The PDK used here is ASAP7 with modified .lib files: the timing, capacitance and power values were changed, while the .lef, .gds and wire RC files are unchanged. All results below are for the modified .lib, and differ from what the original PDK gives.

`src/rtl/pipe_stall_unit.sv`:
```
// Pipeline stall/flush controller. It merges per-stage busy requests into stall, bubble and flush
// vectors, and adds a post-reset hold window, deferred flush, a stall watchdog and a stall counter.
module pipe_stall_unit #(
    parameter int                 N_STAGES  = 5,
    parameter int                 N_SRC     = 4,
    parameter logic [3*N_SRC-1:0] SRC_STAGE = {3'd3, 3'd0, 3'd3, 3'd1},
    parameter int                 RST_HOLD  = 4,
    parameter int                 WD_LIMIT  = 1023,
    parameter int                 CNT_W     = 32
) (
    input  logic                clk,
    input  logic                rst,
    input  logic                init_busy,
    input  logic [N_SRC-1:0]    req,
    input  logic                flush_req,
    input  logic [2:0]          flush_stage,
    input  logic                wd_clr,
    input  logic                cnt_clr,
    output logic [N_STAGES-1:0] stall,
    output logic [N_STAGES-1:0] bubble,
    output logic [N_STAGES-1:0] flush,
    output logic                hold,
    output logic                hold_q,
    output logic                wd_timeout,
    output logic                wd_err,
    output logic [CNT_W-1:0]    stall_cycles
);

    localparam int SU_W = (RST_HOLD > 0) ? $clog2(RST_HOLD + 1) : 1;
    localparam int WD_W = $clog2(WD_LIMIT + 1);

    logic [SU_W-1:0] su_cnt;
    logic [WD_W-1:0] wd_cnt;
    logic            pend_vld;
    logic [2:0]      pend_stage;

    logic            g_hold;
    logic            any_req;
    logic [2:0]      m_stage;
    logic [2:0]      fs_sat;
    logic [2:0]      flush_eff;
    logic            wd_trip;

    // Oldest stage with an active request; every younger stage must hold behind it.
    always_comb begin
        any_req = 1'b0;
        m_stage = 3'd0;
        for (int i = 0; i < N_SRC; i++) begin
            if (req[i]) begin
                any_req = 1'b1;
                if (SRC_STAGE[3*i +: 3] > m_stage) m_stage = SRC_STAGE[3*i +: 3];
            end
        end
    end

    assign g_hold = ~rst | init_busy | (su_cnt != '0);
    assign hold   = g_hold | any_req;

    always_comb begin
        stall  = '0;
        bubble = '0;
        if (g_hold) begin
            stall = '1;
        end else if (any_req) begin
            for (int s = 0; s < N_STAGES; s++) begin
                stall[s]  = (s <= 32'(m_stage));
                bubble[s] = (s == 32'(m_stage) + 32'd1);
            end
        end
    end

    // A fresh request and a pending one merge to the deeper of the two.
    always_comb begin
        fs_sat    = (32'(flush_stage) > N_STAGES) ? 3'(N_STAGES) : flush_stage;
        flush_eff = pend_vld ? pend_stage : 3'd0;
        if (flush_req && (fs_sat > flush_eff)) flush_eff = fs_sat;
        flush = '0;
        if (!hold) begin
            for (int s = 0; s < N_STAGES; s++) begin
                flush[s] = (s < 32'(flush_eff));
            end
        end
    end

    assign wd_trip = hold & ~g_hold & (wd_cnt == WD_W'(WD_LIMIT - 1));

    always_ff @(posedge clk or negedge rst) begin
        if (!rst) begin
            su_cnt       <= SU_W'(RST_HOLD);
            hold_q       <= 1'b1;
            wd_cnt       <= '0;
            wd_timeout   <= 1'b0;
            wd_err       <= 1'b0;
            stall_cycles <= '0;
            pend_vld     <= 1'b0;
            pend_stage   <= 3'd0;
        end else begin
            if (su_cnt != '0) su_cnt <= su_cnt - SU_W'(1);
            hold_q <= hold;

            wd_timeout <= 1'b0;
            if (wd_trip) begin
                wd_cnt     <= WD_W'(WD_LIMIT);
                wd_err     <= 1'b1;
                wd_timeout <= 1'b1;
            end else if (wd_clr) begin
                wd_cnt <= '0;
                wd_err <= 1'b0;
            end else if (!hold) begin
                wd_cnt <= '0;
            end else if (!g_hold && (wd_cnt != WD_W'(WD_LIMIT))) begin
                wd_cnt <= wd_cnt + WD_W'(1);
            end

            if (cnt_clr)     stall_cycles <= '0;
            else if (hold_q) stall_cycles <= stall_cycles + CNT_W'(1);

            if (!hold) begin
                pend_vld   <= 1'b0;
                pend_stage <= 3'd0;
            end else if (flush_req) begin
                pend_vld   <= 1'b1;
                pend_stage <= flush_eff;
            end
        end
    end

endmodule

```
`config.mk`:
```
export PLATFORM = asap7
export DESIGN_NAME = pipe_stall_unit
export DESIGN_NICKNAME = d
export VERILOG_FILES = /design/src/rtl/pipe_stall_unit.sv
export SDC_FILE = /design/constraint.sdc
export NUM_CORES = 1
export LEC_CHECK = 0
export BUFFER_PORTS_ARGS = -buffer_cell BUFx2_ASAP7_75t_R
export CORE_ASPECT_RATIO = 0.9
export CORE_MARGIN = 1
export CORE_UTILIZATION = 50
export CORNER = WC
export CTS_CLUSTER_DIAMETER = 40
export DETAILED_ROUTE_END_ITERATION = 8
export PLACE_DENSITY_LB_ADDON = 0.08
export REMOVE_ABC_BUFFERS = 1
export SLEW_MARGIN = 20
export SYNTH_ARGS = -nofsm -noshare
export SYNTH_HDL_FRONTEND = slang
export SYNTH_SLANG_ARGS = --single-unit
export WC_NLDM_LIB_FILES = /design/modified/asap7sc7p5t_AO_RVT_SS_nldm_211120.lib /design/modified/asap7sc7p5t_INVBUF_RVT_SS_nldm_220122.lib /design/modified/asap7sc7p5t_OA_RVT_SS_nldm_211120.lib /design/modified/asap7sc7p5t_SIMPLE_RVT_SS_nldm_211120.lib /design/modified/asap7sc7p5t_SEQ_RVT_SS_nldm_220123.lib
```
`constraint.sdc`:
```
# times in ps, capacitances in fF
create_clock -name clk -period 565 [get_ports clk]
set_clock_uncertainty 10 [all_clocks]
set_input_delay 141.25 -clock clk [delete_from_list [all_inputs] [get_ports clk]]
set_output_delay 141.25 -clock clk [all_outputs]
set_load 2 [all_outputs]
```
`asap7_excerpts/config.mk`:
```
# Some lines of asap7/config.mk
# A value set with ?= is a default, which the design's own settings replace.
export DONT_USE_CELLS          = *x1p*_ASAP7* *xp*_ASAP7*
export DONT_USE_CELLS          += SDF* ICG*
export IO_PLACER_H             ?= M4
export IO_PLACER_V             ?= M5
export MIN_ROUTING_LAYER       ?= M2
export MIN_CLK_ROUTING_LAYER   ?= M4
export MAX_ROUTING_LAYER       ?= M7
```
`asap7_excerpts/tech.lef`:
```
# Some lines of asap7/lef/asap7_tech_1x_201209.lef
LAYER M1
  TYPE ROUTING ;
  DIRECTION VERTICAL ;
  PITCH 0.036 ;
  WIDTH 0.018 ;
END M1
LAYER M2
  TYPE ROUTING ;
  DIRECTION HORIZONTAL ;
  WIDTH 0.018 ;
  PITCH 0.045 0.036 ;
END M2
LAYER M3
  TYPE ROUTING ;
  DIRECTION VERTICAL ;
  PITCH 0.036 ;
  WIDTH 0.018 ;
END M3
LAYER M4
  TYPE ROUTING ;
  DIRECTION HORIZONTAL ;
  PITCH 0.048 ;
  WIDTH 0.024 ;
END M4
LAYER M5
  TYPE ROUTING ;
  DIRECTION VERTICAL ;
  PITCH 0.048 ;
  WIDTH 0.024 ;
END M5
LAYER M6
  TYPE ROUTING ;
  DIRECTION HORIZONTAL ;
  PITCH 0.064 ;
  WIDTH 0.032 ;
END M6
LAYER M7
  TYPE ROUTING ;
  DIRECTION VERTICAL ;
  PITCH 0.064 ;
  WIDTH 0.032 ;
  TYPE ROUTING ;
  DIRECTION VERTICAL ;
END M7
# Some lines of asap7/lef/asap7sc7p5t_28_R_1x_220121a.lef
SITE asap7sc7p5t
  CLASS CORE ;
  SIZE 0.054 BY 0.270 ;
END asap7sc7p5t
```
`asap7_excerpts/setRC.tcl`:
```
# Some lines of asap7/setRC.tcl
# kohm/um and fF/um, for estimates until the routed wires are extracted.
set_layer_rc -layer M2 -resistance 4.62311E-02 -capacitance 1.84542E-01
set_layer_rc -layer M3 -resistance 3.63251E-02 -capacitance 1.53955E-01
set_layer_rc -layer M4 -resistance 2.03083E-02 -capacitance 1.89434E-01
set_layer_rc -layer M5 -resistance 1.93005E-02 -capacitance 1.71593E-01
set_layer_rc -layer M6 -resistance 1.18619E-02 -capacitance 1.76146E-01
set_layer_rc -layer M7 -resistance 1.25311E-02 -capacitance 1.47030E-01
set_wire_rc -signal -resistance 3.23151E-02 -capacitance 1.73323E-01
set_wire_rc -clock -resistance 5.13971E-02 -capacitance 1.44549E-01
```
`asap7_excerpts/modified/cells.lib`:
```
/* Modified .lib (not the original ASAP7 values) */
/* An excerpt, not the whole library; the values are the modified ones that the flow read. It holds,
   for a selection of cell families, the type with the most total area after synthesis (run 1). It
   also covers part of the worst setup path after layout (run 1). Some of that path's arcs have
   their delay table, with only the index points near the path's slews and loads. Where several
   tables fit an arc's edges, the slowest sets its delay; tables that set no delay on this path are
   left out. Further tables are examples, with their first few index points only. All files have the
   units and conditions of the first. Everything else is left out. */
/* /design/modified/asap7sc7p5t_AO_RVT_SS_nldm_211120.lib (modified) */
library (asap7sc7p5t_AO_RVT_SS_nldm_211120) {
  delay_model : table_lookup;
  capacitive_load_unit (1,ff);
  leakage_power_unit : "1pW";
  time_unit : "1ps";
  voltage_unit : "1V";
  nom_voltage : 0.63;
  lu_table_template (delay_template_7x7_x1) {
    variable_1 : input_net_transition;
    variable_2 : total_output_net_capacitance;
  }
  cell (AO21x1_ASAP7_75t_R) {
    area : 0.08748;
    leakage_power () {
      value : 2090.2;
    }
    pin (Y) {
      direction : output;
      function : "(A1 * A2) + (B)";
      max_capacitance : 46.08;
      timing () {
        related_pin : "A1";
        timing_sense : positive_unate;
        timing_type : combinational;
        cell_rise (delay_template_7x7_x1) {
          index_1 ("5, 10");
          index_2 ("0.72, 1.44");
          values ( \
            "13.2464, 16.0652", \
            "13.9243, 16.7447" \
          );
        }
      }
    }
    pin (A1) {
      direction : input;
      capacitance : 0.483636;
    }
    pin (A2) {
      direction : input;
      capacitance : 0.496557;
    }
    pin (B) {
      direction : input;
      capacitance : 0.497393;
    }
  }
}
/* /design/modified/asap7sc7p5t_INVBUF_RVT_SS_nldm_220122.lib (modified) */
library (asap7sc7p5t_INVBUF_RVT_SS_nldm_211120) {
  lu_table_template (delay_template_7x7_x1) {
    variable_1 : input_net_transition;
    variable_2 : total_output_net_capacitance;
  }
  power_lut_template (power_template_7x7_x1) {
    variable_1 : input_transition_time;
    variable_2 : total_output_net_capacitance;
  }
  cell (BUFx2_ASAP7_75t_R) {
    area : 0.0729;
    leakage_power () {
      value : 2979.72;
    }
    pin (Y) {
      direction : output;
      function : "A";
      max_capacitance : 92.16;
      timing () {
        related_pin : "A";
        timing_sense : positive_unate;
        timing_type : combinational;
        cell_rise (delay_template_7x7_x1) {
          index_1 ("10, 20, 40");
          index_2 ("1.44, 2.88");
          values ( \
            "19.7281, 23.7192", \
            "22.4228, 26.3778", \
            "27.5265, 31.4969" \
          );
        }
      }
    }
    pin (A) {
      direction : input;
      capacitance : 0.46598;
    }
  }
  cell (INVx1_ASAP7_75t_R) {
    area : 0.04374;
    leakage_power () {
      value : 919.305;
    }
    pin (Y) {
      direction : output;
      function : "!A";
      max_capacitance : 46.08;
      timing () {
        related_pin : "A";
        timing_sense : negative_unate;
        timing_type : combinational;
        cell_rise (delay_template_7x7_x1) {
          index_1 ("5, 10, 20");
          index_2 ("0.72, 1.44, 2.88");
          values ( \
            "5.16674, 7.60412, 12.4169", \
            "6.08686, 8.54105, 13.3594", \
            "7.9092, 10.415, 15.2441" \
          );
        }
      }
      internal_power () {
        related_pin : "A";
        rise_power (power_template_7x7_x1) {
          index_1 ("5, 10, 20");
          index_2 ("0.72, 1.44, 2.88");
          values ( \
            "0.0604034, 0.0613359, 0.0619987", \
            "0.0586767, 0.0600058, 0.0607872", \
            "0.0566982, 0.0576171, 0.0585963" \
          );
        }
      }
    }
    pin (A) {
      direction : input;
      capacitance : 0.515102;
    }
  }
}
/* /design/modified/asap7sc7p5t_OA_RVT_SS_nldm_211120.lib (modified) */
library (asap7sc7p5t_OA_RVT_SS_nldm_211120) {
  lu_table_template (delay_template_7x7_x1) {
    variable_1 : input_net_transition;
    variable_2 : total_output_net_capacitance;
  }
  cell (OA211x2_ASAP7_75t_R) {
    area : 0.11664;
    pin (Y) {
      direction : output;
      function : "(A1 * B * C) + (A2 * B * C)";
      max_capacitance : 92.16;
      timing () {
        related_pin : "C";
        timing_sense : positive_unate;
        timing_type : combinational;
        when : "(A1 * A2 * B)";
        cell_fall (delay_template_7x7_x1) {
          index_1 ("10, 20");
          index_2 ("1.44, 2.88");
          values ( \
            "42.098, 46.7465", \
            "44.5893, 49.2454" \
          );
        }
      }
    }
    pin (A1) {
      direction : input;
      capacitance : 0.588273;
    }
    pin (A2) {
      direction : input;
      capacitance : 0.625824;
    }
    pin (B) {
      direction : input;
      capacitance : 0.474425;
    }
    pin (C) {
      direction : input;
      capacitance : 0.487703;
    }
  }
  cell (OA31x2_ASAP7_75t_R) {
    area : 0.2187;
    pin (Y) {
      direction : output;
      function : "(A1 * B1) + (A2 * B1) + (A3 * B1)";
      max_capacitance : 92.16;
      timing () {
        related_pin : "A1";
        timing_sense : positive_unate;
        timing_type : combinational;
        cell_rise (delay_template_7x7_x1) {
          index_1 ("40, 80, 160");
          index_2 ("1.44, 2.88");
          values ( \
            "37.783, 42.4501", \
            "47.0894, 51.8182", \
            "61.1537, 66.1668" \
          );
        }
      }
    }
    pin (A1) {
      direction : input;
      capacitance : 1.0675;
    }
    pin (A2) {
      direction : input;
      capacitance : 1.07303;
    }
    pin (A3) {
      direction : input;
      capacitance : 1.30532;
    }
    pin (B1) {
      direction : input;
      capacitance : 0.606005;
    }
  }
  cell (OAI21x1_ASAP7_75t_R) {
    area : 0.11664;
    leakage_power () {
      value : 2405.6;
    }
    pin (Y) {
      direction : output;
      function : "(!A1 * !A2) + (!B)";
      max_capacitance : 46.08;
    }
    pin (A1) {
      direction : input;
      capacitance : 1.33671;
    }
    pin (A2) {
      direction : input;
      capacitance : 1.13668;
    }
    pin (B) {
      direction : input;
      capacitance : 1.51783;
    }
  }
}
/* /design/modified/asap7sc7p5t_SIMPLE_RVT_SS_nldm_211120.lib (modified) */
library (asap7sc7p5t_SIMPLE_RVT_SS_nldm_211120) {
  lu_table_template (delay_template_7x7_x1) {
    variable_1 : input_net_transition;
    variable_2 : total_output_net_capacitance;
  }
  power_lut_template (power_template_7x7_x1) {
    variable_1 : input_transition_time;
    variable_2 : total_output_net_capacitance;
  }
  cell (AND3x1_ASAP7_75t_R) {
    area : 0.08748;
    leakage_power () {
      value : 1899.83;
    }
    pin (Y) {
      direction : output;
      function : "(A * B * C)";
      max_capacitance : 46.08;
      timing () {
        related_pin : "B";
        timing_sense : positive_unate;
        timing_type : combinational;
        cell_fall (delay_template_7x7_x1) {
          index_1 ("10, 20");
          index_2 ("1.44, 2.88, 5.76");
          values ( \
            "14.0638, 17.8709, 25.2036", \
            "15.9702, 19.7833, 27.1193" \
          );
        }
      }
      internal_power () {
        related_pin : "C";
        rise_power (power_template_7x7_x1) {
          index_1 ("5, 10");
          index_2 ("0.72, 1.44, 2.88");
          values ( \
            "0.0492703, 0.0511012, 0.0529838", \
            "0.0480945, 0.0498847, 0.0517654" \
          );
        }
      }
    }
    pin (A) {
      direction : input;
      capacitance : 0.658402;
    }
    pin (B) {
      direction : input;
      capacitance : 0.61336;
    }
    pin (C) {
      direction : input;
      capacitance : 0.612412;
    }
  }
  cell (NAND2x1_ASAP7_75t_R) {
    area : 0.08748;
    leakage_power () {
      value : 1886.82;
    }
    pin (Y) {
      direction : output;
      function : "(!A) + (!B)";
      max_capacitance : 46.08;
      timing () {
        related_pin : "A";
        timing_sense : negative_unate;
        timing_type : combinational;
        cell_rise (delay_template_7x7_x1) {
          index_1 ("5, 10");
          index_2 ("0.72, 1.44");
          values ( \
            "8.00099, 10.538", \
            "8.87983, 11.4386" \
          );
        }
      }
    }
    pin (A) {
      direction : input;
      capacitance : 1.12838;
    }
    pin (B) {
      direction : input;
      capacitance : 1.12782;
    }
  }
  cell (NOR2x1_ASAP7_75t_R) {
    area : 0.08748;
    leakage_power () {
      value : 1663.61;
    }
    pin (Y) {
      direction : output;
      function : "(!A * !B)";
      max_capacitance : 46.08;
      timing () {
        related_pin : "A";
        timing_sense : negative_unate;
        timing_type : combinational;
        cell_rise (delay_template_7x7_x1) {
          index_1 ("5, 10, 20");
          index_2 ("0.72, 1.44");
          values ( \
            "7.53014, 10.0412", \
            "8.41147, 10.9412", \
            "9.93719, 12.4858" \
          );
        }
      }
    }
    pin (A) {
      direction : input;
      capacitance : 1.10004;
    }
    pin (B) {
      direction : input;
      capacitance : 1.11812;
    }
  }
  cell (OR2x2_ASAP7_75t_R) {
    area : 0.08748;
    pin (Y) {
      direction : output;
      function : "(A) + (B)";
      max_capacitance : 92.16;
      timing () {
        related_pin : "A";
        timing_sense : positive_unate;
        timing_type : combinational;
        cell_fall (delay_template_7x7_x1) {
          index_1 ("40, 80");
          index_2 ("2.88, 5.76, 11.52");
          values ( \
            "33.6515, 39.5412, 49.7897", \
            "39.1635, 45.1526, 55.5345" \
          );
        }
      }
    }
    pin (A) {
      direction : input;
      capacitance : 0.468304;
    }
    pin (B) {
      direction : input;
      capacitance : 0.481953;
    }
  }
  cell (OR3x1_ASAP7_75t_R) {
    area : 0.08748;
    leakage_power () {
      value : 1177.71;
    }
    pin (Y) {
      direction : output;
      function : "(A) + (B) + (C)";
      max_capacitance : 46.08;
    }
    pin (A) {
      direction : input;
      capacitance : 0.543687;
    }
    pin (B) {
      direction : input;
      capacitance : 0.505794;
    }
    pin (C) {
      direction : input;
      capacitance : 0.50631;
    }
  }
  cell (TIEHIx1_ASAP7_75t_R) {
    area : 0.04374;
    leakage_power () {
      value : 1.24137;
    }
    pin (H) {
      direction : output;
      function : "1";
    }
  }
  cell (XNOR2x2_ASAP7_75t_R) {
    area : 0.16038;
    leakage_power () {
      value : 5247.94;
    }
    pin (Y) {
      direction : output;
      function : "(A * B) + (!A * !B)";
      max_capacitance : 92.16;
      timing () {
        related_pin : "A";
        timing_sense : positive_unate;
        timing_type : combinational;
        when : "B";
        cell_rise (delay_template_7x7_x1) {
          index_1 ("5, 10, 20");
          index_2 ("1.44, 2.88, 5.76");
          values ( \
            "21.9136, 25.9578, 32.9454", \
            "22.823, 26.8686, 33.8569", \
            "24.6155, 28.6536, 35.6441" \
          );
        }
      }
    }
    pin (A) {
      direction : input;
      capacitance : 0.811972;
    }
    pin (B) {
      direction : input;
      capacitance : 0.772912;
    }
  }
}
/* /design/modified/asap7sc7p5t_SEQ_RVT_SS_nldm_220123.lib (modified) */
library (asap7sc7p5t_SEQ_RVT_SS_nldm_220123) {
  lu_table_template (delay_template_7x7) {
    variable_1 : input_net_transition;
    variable_2 : total_output_net_capacitance;
  }
  power_lut_template (passive_power_template_7x1) {
    variable_1 : input_transition_time;
  }
  cell (DFFASRHQNx1_ASAP7_75t_R) {
    area : 0.37908;
    leakage_power () {
      value : 4204.61;
    }
    pin (QN) {
      direction : output;
      function : "IQN";
      max_capacitance : 46.08;
      timing () {
        related_pin : "CLK";
        timing_sense : non_unate;
        timing_type : rising_edge;
        cell_fall (delay_template_7x7) {
          index_1 ("20, 40, 80");
          index_2 ("5.76, 11.52");
          values ( \
            "92.2844, 115.489", \
            "97.1834, 120.412", \
            "105.046, 128.279" \
          );
        }
      }
    }
    pin (CLK) {
      direction : input;
      capacitance : 0.499079;
      internal_power () {
        when : "(!D * !RESETN * !SETN * !QN)";
        rise_power (passive_power_template_7x1) {
          index_1 ("5, 10");
          values ( \
            "0.140097, 0.139059" \
          );
        }
      }
    }
    pin (D) {
      direction : input;
      capacitance : 0.606983;
    }
    pin (RESETN) {
      direction : input;
      capacitance : 0.809629;
    }
    pin (SETN) {
      direction : input;
      capacitance : 1.18037;
    }
    ff (IQN,IQNN) {
      clear : "!SETN";
      clocked_on : "CLK";
      next_state : "!D";
      preset : "!RESETN";
    }
  }
}
```
Results with the modified .lib:
======== Word level (Yosys, flattened, before mapping) ========
Index checks and enable logic that the tools add are counted.
W data, S select, Z words.
operators by class
  bitwise operators ....................... 7
  eq/ne operators ......................... 8
  reduce and logical (&&, ||, !) cells .... 7
  multiplexer cells ....................... 30
  add/sub/neg operators ................... 4
  $lt $le $gt $ge ......................... 13
operators by type and width
  kind                     count
  $eq A2 B32 Y1 const A    2
  $mux W32                 2
  $mux W10                 4
  $add A32 B1 Y32 const B  1
  $eq A1 B32 Y1 const A    1
  $logic_not A32 Y1        1
  $mux W3                  9
  $mux W5                  5
  $add A10 B1 Y10 const B  1
  $eq A10 B10 Y1 const B   1
  $mux W1                  10
  $ne A10 B10 Y1 const B   1
  $gt A2 B3 Y1 const A     2
  $le A2 B3 Y1 const A     2
  $lt A1 B3 Y1 const A     2
  $lt A2 B3 Y1 const A     2
  $add A3 B1 Y4 const B    1
  $eq A3 B4 Y1 const A     1
  $ne A4 B2 Y1 const B     1
  $reduce_bool A2 Y1       2
  $gt A3 B3 Y1             1
  $gt A3 B3 Y1 const B     1
  $le A1 B3 Y1 const A     1
  $le A3 B3 Y1 const A     1
  9 further kinds          14
word-level totals
  register bits ........................... 52
  word-level logic and storage cells ...... 77
  input port bits ......................... 13
  output and inout port bits .............. 51

======== Longest topological paths before layout ========
Gate-level depths: netlist (run 1).
  word-level depth ........................ 11
  mapped depth ............................ 10
  gate-level depth less buffers ........... 8

======== Worst setup path after synthesis (run 1) ========
Ideal clock, no wire load.
  path kind ............................... input -> output
  start point ............................. input flush_stage[1]
  end point ............................... output flush[4]
  stages on the path ...................... 6
  required time ........................... 413.8 ps
  setup slack ............................. 98.4 ps
  data arrival time ....................... 315.3 ps
  path buffers ............................ 1
  cells stage by stage .................... BUFx2 OA21x2 OA211x2 AO31x2 OA21x2 OA211x2
between the ends
  word-level cells in the longest chain between the ends .. 7
RTL lines
  what                 RTL line  RTL
  start: declaration   16        input logic [2:0] flush_stage,
  $gt A3 B3 Y1         74        fs_sat = (32'(flush_stage) > N_STAGES) ? 3'(N_STAGES) : flush_stage;
  $mux W3 (*)          74
  $gt A3 B3 Y1         76        if (flush_req && (fs_sat > flush_eff)) flush_eff = fs_sat;
  $logic_and A1 B1 Y1  76
  $mux W3 (*)          76
  $lt A3 B3 Y1 (*)     80        flush[s] = (s < 32'(flush_eff));
  $mux W5 (*)          78        if (!hold) begin
  end: declaration     21        output logic [N_STAGES-1:0] flush,
Every way passes the cells marked *; elsewhere a longest branch is shown, timed or not.

======== Final worst setup path (run 1) ========
  start point ............................. register pend_vld
  end point ............................... output flush[2]
between the ends
  word-level cells in the longest chain between the ends .. 6
RTL lines
  what                      RTL line  RTL
  start: declaration        34        logic pend_vld;
  start signal: assignment  95        pend_vld <= 1'b0;
  start signal: assignment  119       pend_vld <= 1'b0;
  start signal: assignment  122       pend_vld <= 1'b1;
  $mux W3 (*)               75        flush_eff = pend_vld ? pend_stage : 3'd0;
  $gt A3 B3 Y1              76
  $logic_and A1 B1 Y1       76
  $mux W3 (*)               76
  $lt A2 B3 Y1 (*)          80
  $mux W5 (*)               78
Marked as above.

======== Use of the excerpt's cells after synthesis (run 1) ========
instances and area
  cell type                      count  total area (um^2)
  DFFASRHQNx1                    52     19.712
  AND3x1                         28     2.449
  INVx1                          49     2.143
  OAI21x1                        18     2.100
  OR3x1                          19     1.662
  NOR2x1                         16     1.400
  BUFx2                          17     1.239
  OR2x2                          14     1.225
  OA31x2                         5      1.094
  OA211x2                        9      1.050
  NAND2x1                        11     0.962
  XNOR2x2                        6      0.962
  AO21x1                         10     0.875
  TIEHIx1                        1      0.044
  types not in the excerpt (21)  80     9.375
  all cells                      335    46.292

======== Slew, load and delay along the final worst setup path (run 1) ========
Loads are pin plus wire capacitance. Wire resistance can move a delay away from a plain table lookup.
launch
  path kind ............................... register -> output
  launch clock arrival .................... 63.2 ps
arcs
  cell type    timing arc  edge in and out  input wire delay (ps)  input transition (ps)  fanout  output load (fF)  cell delay (ps)  arrival at the output (ps)
  DFFASRHQNx1  CLK->QN     rise->fall       0.0                    55.1                   7       5.81              100.0            163.2
  OR2x2        A->Y        fall->fall       0.3                    63.7                   3       3.31              37.7             201.2
  OA211x2      C->Y        fall->fall       0.3                    19.3                   2       1.86              45.7             247.2
  AND3x1       B->Y        fall->fall       0.2                    19.7                   1       1.47              15.9             263.3
  OAI22x1      B2->Y       fall->rise       0.1                    10.5                   6       5.78              37.9             301.4
  OA31x2       A1->Y       rise->rise       0.8                    74.1                   1       0.68              43.2             345.3
  BUFx2        A->Y        rise->rise       0.1                    12.7                   1       2.14              22.3             367.7
end of the path
  data arrival time ....................... 367.9 ps
  required time ........................... 413.7 ps
  setup slack ............................. 45.8 ps

Results with the modified .lib:
==> out/summary.txt, run 1 <==
Placed Area -> 53.4 µm²
FILL cells -> 507
CP required -> 414 ps
RR Startpoint -> su_cnt[0]
Maxcap violations -> 0
Via count -> 3325
Maximum buffer depth of the clock tree -> 2
Main synth FF type -> DFFASRHQNx1
Chip Height -> 11.1 µm
Die W -> 12.1 µm
Share of cells above drive strength 1 -> 32.0%
Pre-antenna DRT Iters -> 3
Normalized max-slew margin -> 30.4%
H-tree depth -> 2
Top achievable clock speed -> 1.93 GHz
WL M3 -> 403 µm
Setup tns final -> 0 ps
Count leader, synth -> DFFASRHQNx1
Seq/Total Area, Yosys -> 42.6%
First-pass GRT wire length -> 1380 µm
CTS Buf Count -> 5
Antenna viol nets, final -> 0
GRT Residual Overflow -> 0
Crit end category -> output pin
WHS Path Cells -> 1
Synth top area cells -> DFFASRHQNx1 (43%), AND3x1 (5.3%), INVx1 (4.6%), OAI21x1 (4.5%), OR3x1 (3.6%)
Synthesized cell area -> 46.3 µm²
HP Class -> flop to flop
Pin slew with the least headroom to its limit -> 223 ps
Worst skew pair latency -> 66 ps
Top Ports -> 64
# rows -> 33
Die ar. -> 135 µm²
Vias in the first global route -> 3126
Arr. time, crit path -> 368 ps
Design area -> 54.2 µm²
Largest net degree at the start of global routing -> 53
Peak VDD IR -> 0.779 mV
Final design utilization -> 60.2%
Synth Area per Inst -> 0.138 µm²
Final cycle utilization of the critical path -> 91.9%
Post-Synthesis Cells -> 335
CTS root buffer -> BUFx2
Hold Crit Start -> wd_cnt[8]
R2R Setup Slk -> 174 ps
DRT iter0 DRCs -> 80
Core Area -> 90.0 µm²
DR WL/cell -> 1.64 µm
Layout Nets -> 449
Reg2reg end -> wd_cnt[3]
Vias per cell -> 6.61
CTS resizes -> 0
Synth async-reset ratio -> 100%
Crit path from -> pend_vld
Setup Fix Bufs, Post-CTS -> 0
Placer congestion estimate -> 0.530
Synth area leader -> DFFASRHQNx1
Initial Util -> 51.4%
CTS tree -> built
Largest fanout on the critical path -> 7
Outcome -> finished clean
WL M2 -> 333 µm
N_diodes -> 0
Setup ws final -> 45.8 ps
Place WS -> 71.4 ps
Area Growth Syn to Fin -> 17.0%
Clock-pin slew on the worst setup and hold paths -> 57 ps
Pwr Density -> 1920 nW/µm²
Reg2reg path depth -> 8
Residual DRC -> 0
Kind of critical path -> flop to output pin
Dpl hpwl -> 623 µm
Total Wirelength -> 826 µm
Fin. Hold Viols -> 0
Minimum clock period -> 519 ps
RSZ-0062 raised after global routing -> no
Slew Viols, Final -> 0
Share of the synthesized area in the top cell type -> 42.6%
Port Buffers -> 61
CTS Hold Buffers Added -> 0
Final setup violation count -> 0
Element type at the critical path start -> flop
List of most frequent post-synthesis cells -> DFFASRHQNx1 (52), INVx1 (49), AND3x1 (28)
Hold EP -> wd_cnt[8]
Pleak -> 757 nW
GRT Total Usage -> 7.58%
M4 wire length -> 58 µm
Yosys warns -> 1
Post-synth cell types -> 35
Clock sinks -> 52
Synth Register Bits -> 52
[layer usage]
| metal | vias up | track usage (%) | share of wire [%] |
|---|---|---|---|
| M6 | 0 | 0 | 0 |
| M7 | - | 0 | 0 |
| M5 | 0 | 2.16 | 3.6 |
| M3 | 160 | 15.7 | 49 |
| M2 | 1844 | 17.1 | 40 |
| M1 | 1283 | - | - |
| M4 | 38 | 1.94 | 7.0 |
[sequential cells by signal, summed over array words and instances (netlist names)]
name / flops
wd_cnt: 10
pend_stage: 3
su_cnt: 3
wd_timeout: 1
pend_vld: 1
hold_q: 1
stall_cycles: 32
wd_err: 1
[logic make-up after synthesis]
family	Yosys count	share of synthesized area, %
simple gates	130	26.4
xor+xnor	7	2.43
other cells	2	0.189
buf+inv	71	8.44
compound gates	73	20.0
flops	52	42.6
[how the worst max path moves through the flow]
stage / end / slack (ps) / cells past startpoint
after floorplan: flush[4] / 130 / 5
after global placement: flush[4] / 73 / 7
after detailed placement: flush[4] / 71 / 7
after CTS: flush[2] / 45 / 6
after global routing: flush[2] / 33 / 6
final: flush[2] / 46 / 6
[report_power, final]
group,switching (mW),total [mW],internal [mW]
clock network,0.0290,0.0380,0.00897
logic,0.0163,0.0256,0.00872
registers,0.00426,0.0401,0.0357
total,0.0495,0.104,0.0534
[critical path, stage by stage, from the launching register on]
cell	delay, ps
DFFASRHQNx1	100
OR2x2	38
OA211x2	46
AND3x1	16
OAI22x1	38
OA31x2	43
BUFx2	22
[cell type report]
cell class	instances	area, µm²	share of cell area (%)
clock buffer	6	0.627	1.16
clock inverter	2	0.117	0.215
inverter	50	2.20	4.07
multi-input combinational	210	22.6	41.7
sequential	52	19.7	36.4
tap	66	1.92	3.55
tie	54	2.36	4.36
timing repair buffer	63	4.62	8.54
[metrics by stage]
stage / power (mW) / hold WS (ps) / instances
4_1_cts: 0.105 / 44.8 / 503
5_1_grt: 0.109 / 47.3 / 503
6_report: 0.104 / 45.5 / 503
3_3_place_gp: 0.0666 / 46.3 / 495
2_1_floorplan: 0.0602 / 42.4 / 366
3_5_place_dp: 0.0667 / 46.4 / 495
[cell usage in the layout (no fill, tap or decap), drive strengths merged, types with 3 or more instances in the layout]
cell type,n
AO31,3
AND4,4
OR2,14
AO21,10
NAND2,11
TIEHI,52
OR5,3
OA21,16
OA31,5
AOI21,3
OAI21,18
OA211,9
OR3,19
OR4,16
NOR3,4
NOR2,17
AND3,28
AND2,12
AOI211,3
XNOR2,6
DFFASRHQN,52
BUF,69
INV,52
(Power assumes the default switching activity.)
==> run 2, diff against run 1 <==
--- a/config.mk
+++ b/config.mk
@@ -10,8 +10,11 @@
 export CORE_MARGIN = 1
 export CORE_UTILIZATION = 50
 export CORNER = WC
+export CTS_BUF_LIST = BUFx8_ASAP7_75t_R
 export CTS_CLUSTER_DIAMETER = 40
+export CTS_CLUSTER_SIZE = 24
 export DETAILED_ROUTE_END_ITERATION = 8
+export GPL_ROUTABILITY_DRIVEN = 0
 export PLACE_DENSITY_LB_ADDON = 0.08
 export REMOVE_ABC_BUFFERS = 1
 export SLEW_MARGIN = 20
Results with the modified .lib:
==> out/summary.txt, run 2 (synthesized netlist as in run 1, its figures left out) <==
Sequential share of power -> 36.5%
N_diodes -> 0
CP max stage delay -> 93 ps
CTS tree -> built
Area Growth Syn to Fin -> 17.7%
Regs by FF count -> stall_cycles: 32 flops, wd_cnt: 10 flops
DRT iter0 DRCs -> 78
DP Cell Count -> 495
Design area -> 54.5 µm²
Peak VDD IR -> 0.887 mV
Antenna viol nets, final -> 0
Clock sinks -> 52
Pin slew with the least headroom to its limit -> 222 ps
RSZ-0062 raised after global routing -> no
Minimum clock period -> 500 ps
Vias per cell -> 6.68
Arr. time, crit path -> 349 ps
Final setup violation count -> 0
Slew Viols, Final -> 0
Place WS -> 71.4 ps
Tot Pwr -> 0.111 mW
Pwr Density -> 2040 nW/µm²
Final design utilization -> 60.6%
CTS resizes -> 0
Setup ws final -> 65.1 ps
CTS root buffer -> BUFx8
Slowest cell on crit path -> DFFASRHQNx1
Post-Layout Cell Count -> 503
Setup tns final -> 0 ps
Kind of critical path -> flop to output pin
Port Buffers -> 61
Most common cell after layout, fill and taps aside -> BUFx2
Residual DRC -> 0
Top achievable clock speed -> 2.00 GHz
Layout Nets -> 449
Placed Area -> 53.4 µm²
Pre-antenna DRT Iters -> 4
Vias in the first global route -> 3127
Sw Ratio -> 45.4%
Most flops, register -> stall_cycles
Psw -> 0.0504 mW
Fin. Hold Viols -> 0
DR WL/cell -> 1.65 µm
First-pass GRT wire length -> 1390 µm
Element type at the critical path start -> flop
Clock-pin slew on the worst setup and hold paths -> 22 ps
Largest fanout on the critical path -> 7
Largest register FFs -> 32
Outcome -> finished clean
Maxcap violations -> 0
Clk network pwr share -> 40.5%
Setup Fix Bufs, Post-CTS -> 0
Crit end category -> output pin
P_int -> 0.0598 mW
HP Class -> flop to flop
CP cell instances -> OR2x2, OA211x2, AND3x1, OAI22x1, OA31x2, BUFx2
Core Area -> 90.0 µm²
CP required -> 414 ps
Top Ports -> 64
Final cycle utilization of the critical path -> 88.5%
Share of cells above drive strength 1 -> 32.0%
Normalized max-slew margin -> 30.6%
Initial Util -> 51.4%
Fin Hold WS -> 46.9 ps
Die W -> 12.1 µm
Dpl hpwl -> 623 µm
GRT Residual Overflow -> 0
Pleak -> 769 nW
Worst skew pair latency -> 53 ps
Die ar. -> 135 µm²
Family with the most delay on the worst path -> compound AO/OA/AOI/OAI gates
Total Wirelength -> 828 µm
Maximum buffer depth of the clock tree -> 2
Largest net degree at the start of global routing -> 53
Chip Height -> 11.1 µm
Worst Path Buf+Inv -> 1
Most frequent cells in the layout -> BUFx2 (61), DFFASRHQNx1 (52), TIEHIx1 (52)
CTS Buf Count -> 5
Combinational Power Share -> 23.0%
# rows -> 33
H-tree depth -> 2
GRT Total Usage -> 7.62%
Via count -> 3358
CTS Hold Buffers Added -> 0
==> run 2: changes by cell type in the layout (fill, tap and decap cells not counted), sizes merged <==
cell,previous run,this run
INV,52,53
BUF,69,68
==> run 2: final timing paths <==
path	startpoint	slack (ps)	cells after the start	endpoint
worst max-delay path	pend_vld	65	6	flush[2]
worst min-delay path	wd_cnt[8]	47	1	wd_cnt[8]
worst max register to register	su_cnt[0]	181	8	wd_cnt[3]
worst min register to register	wd_cnt[8]	47	1	wd_cnt[8]
max in group asynchronous	rst	321	2	hold_q
min in group asynchronous	rst	136	2	su_cnt[1]
==> run 2: area by class of cell <==
type	count	area, µm²
tap	66	1.92
timing repair buffer	63	4.62
clock buffer	5	0.875
inverter	50	2.20
multi-input combinational	210	22.6
clock inverter	3	0.204
fill	506	35.5
sequential	52	19.7
tie	54	2.36
==> run 2: per-layer routing <==
metal | share of wire, % | track usage, % | wire length (µm)
M2 | 40 | 17.1 | 332
M3 | 49 | 15.7 | 405
M6 | 0 | 0 | 0
M4 | 7.1 | 2.29 | 59
M5 | 3.6 | 2.07 | 30
M7 | 0 | 0 | 0
==> run 2: worst reg2reg max path: cells and delay by family (launching register included) <==
family          cells  stage delay (ps)
buf+inv             2               57
simple gates        4              107
flops               1               88
compound gates      2              101
==> run 2: power by group through the flow <==
| stage | combinational (mW) | sequential, mW | clock [mW] |
|---|---|---|---|
| 6_report | 0.0256 | 0.0405 | 0.0450 |
| 3_5_place_dp | 0.0256 | 0.0412 | 0 |
| 3_3_place_gp | 0.0254 | 0.0412 | 0 |
| 2_1_floorplan | 0.0195 | 0.0407 | 0 |
| 4_1_cts | 0.0256 | 0.0405 | 0.0458 |
| 5_1_grt | 0.0271 | 0.0407 | 0.0482 |
==> run 3, diff against run 2 <==
--- a/config.mk
+++ b/config.mk
@@ -8,14 +8,14 @@
 export BUFFER_PORTS_ARGS = -buffer_cell BUFx2_ASAP7_75t_R
 export CORE_ASPECT_RATIO = 0.9
 export CORE_MARGIN = 1
-export CORE_UTILIZATION = 50
+export CORE_UTILIZATION = 63
 export CORNER = WC
 export CTS_BUF_LIST = BUFx8_ASAP7_75t_R
 export CTS_CLUSTER_DIAMETER = 40
 export CTS_CLUSTER_SIZE = 24
 export DETAILED_ROUTE_END_ITERATION = 8
 export GPL_ROUTABILITY_DRIVEN = 0
-export PLACE_DENSITY_LB_ADDON = 0.08
+export PLACE_DENSITY = 0.89
 export REMOVE_ABC_BUFFERS = 1
 export SLEW_MARGIN = 20
 export SYNTH_ARGS = -nofsm -noshare
Results with the modified .lib:
==> out/summary.txt, run 3 (synthesized netlist as in run 1, its figures left out) <==
Pleak -> 772 nW
RSZ-0062 raised after global routing -> no
CTS root buffer -> BUFx8
Core Area -> 70.2 µm²
Most flops, register -> stall_cycles
Total Wirelength -> 849 µm
Largest register FFs -> 32
Layout Nets -> 448
Pwr Density -> 2130 nW/µm²
Post-Layout Cell Count -> 494
Chip Height -> 10.1 µm
Via count -> 3429
CTS resizes -> 0
Crit end category -> output pin
Area Growth Syn to Fin -> 18.2%
Kind of critical path -> flop to output pin
Element type at the critical path start -> flop
Largest net degree at the start of global routing -> 53
# rows -> 29
Largest fanout on the critical path -> 7
Final design utilization -> 77.9%
CTS Hold Buffers Added -> 0
Busiest grt layer -> M2
Normalized max-slew margin -> 34.0%
Peak VDD IR -> 1.01 mV
CP required -> 414 ps
Share of cells above drive strength 1 -> 32.1%
M4 Use GR -> 3.53%
Slew Viols, Final -> 0
M2 usage -> 20.2%
Final setup violation count -> 0
Setup Fix Bufs, Post-CTS -> 0
Final cycle utilization of the critical path -> 89.0%
Clock sinks -> 52
N_diodes -> 0
HP Class -> flop to flop
DRT iter0 DRCs -> 74
Vias in the first global route -> 3216
Pre-antenna DRT Iters -> 2
Worst skew pair latency -> 53 ps
Antenna viol nets, final -> 0
Dpl hpwl -> 639 µm
GRT Residual Overflow -> 0
Fin. Hold Viols -> 0
Most common cell after layout, fill and taps aside -> BUFx2
CTS Buf Count -> 5
Die W -> 11.0 µm
Outcome -> finished clean
Minimum clock period -> 503 ps
Port Buffers -> 61
Die ar. -> 112 µm²
First-pass GRT wire length -> 1410 µm
CTS tree -> built
Setup tns final -> 0 ps
Residual DRC -> 0
Maximum buffer depth of the clock tree -> 2
M3 Use GR -> 20.0%
Vias per cell -> 6.94
Arr. time, crit path -> 351 ps
H-tree depth -> 2
Maxcap violations -> 0
Top Ports -> 64
GRT Total Usage -> 9.49%
DP Cell Count -> 486
Top achievable clock speed -> 1.99 GHz
Pin slew with the least headroom to its limit -> 211 ps
DR WL/cell -> 1.72 µm
Most frequent cells in the layout -> BUFx2 (61), DFFASRHQNx1 (52), TIEHIx1 (52)
Initial Util -> 66.0%
Clock-pin slew on the worst setup and hold paths -> 23 ps
Regs by FF count -> stall_cycles: 32 flops, wd_cnt: 10 flops
[run 3: final timing paths]
path / from / end / slack (ps) / depth (start not counted)
worst min-delay path: wd_cnt[8] / wd_cnt[8] / 45 / 1
worst min register to register: wd_cnt[8] / wd_cnt[8] / 45 / 1
max in group asynchronous: rst / hold_q / 322 / 2
worst max register to register: su_cnt[0] / wd_cnt[4] / 182 / 8
worst max-delay path: pend_vld / flush[1] / 62 / 6
min in group asynchronous: rst / su_cnt[0] / 136 / 2
[run 3: critical path, stage by stage, from the launching register on]
cell and delay [ps]:
DFFASRHQNx1 93, OR2x2 38, OA211x2 46, AND3x1 16, OAI22x1 40, OA31x2 44
BUFx2 22
[run 3: final cells by class]
cell class | instances | area (µm²)
tie | 54 | 2.36
tap | 58 | 1.69
clock inverter | 3 | 0.744
inverter | 50 | 2.20
fill | 362 | 15.5
multi-input combinational | 210 | 22.6
sequential | 52 | 19.7
timing repair buffer | 62 | 4.53
clock buffer | 5 | 0.875
[run 3: per-stage QoR]
step	instance area, µm²	setup slack (ps)	power (mW)	hold slack, ps
6_report	54.7	62.4	0.117	44.5
5_1_grt	54.7	54.2	0.121	47.8
4_1_cts	54.7	64.5	0.117	44.7
3_5_place_dp	53.1	70.4	0.0667	44.4
3_3_place_gp	53.1	74.7	0.0662	44.9
2_1_floorplan	46.9	130	0.0602	42.4
[run 3: power by group]
group	internal, mW	switching [mW]
combinational	0.00867	0.0165
clock	0.0162	0.0339
sequential	0.0361	0.00442
[run 3: per-layer routing]
metal | wire (µm) | part of all wire (%) | vias up
M4 | 100 | 12 | 36
M5 | 29 | 3.4 | 0
M2 | 284 | 33 | 1854
M7 | 0 | 0 | -
M3 | 434 | 51 | 258
M6 | 0 | 0 | 0
M1 | - | - | 1281
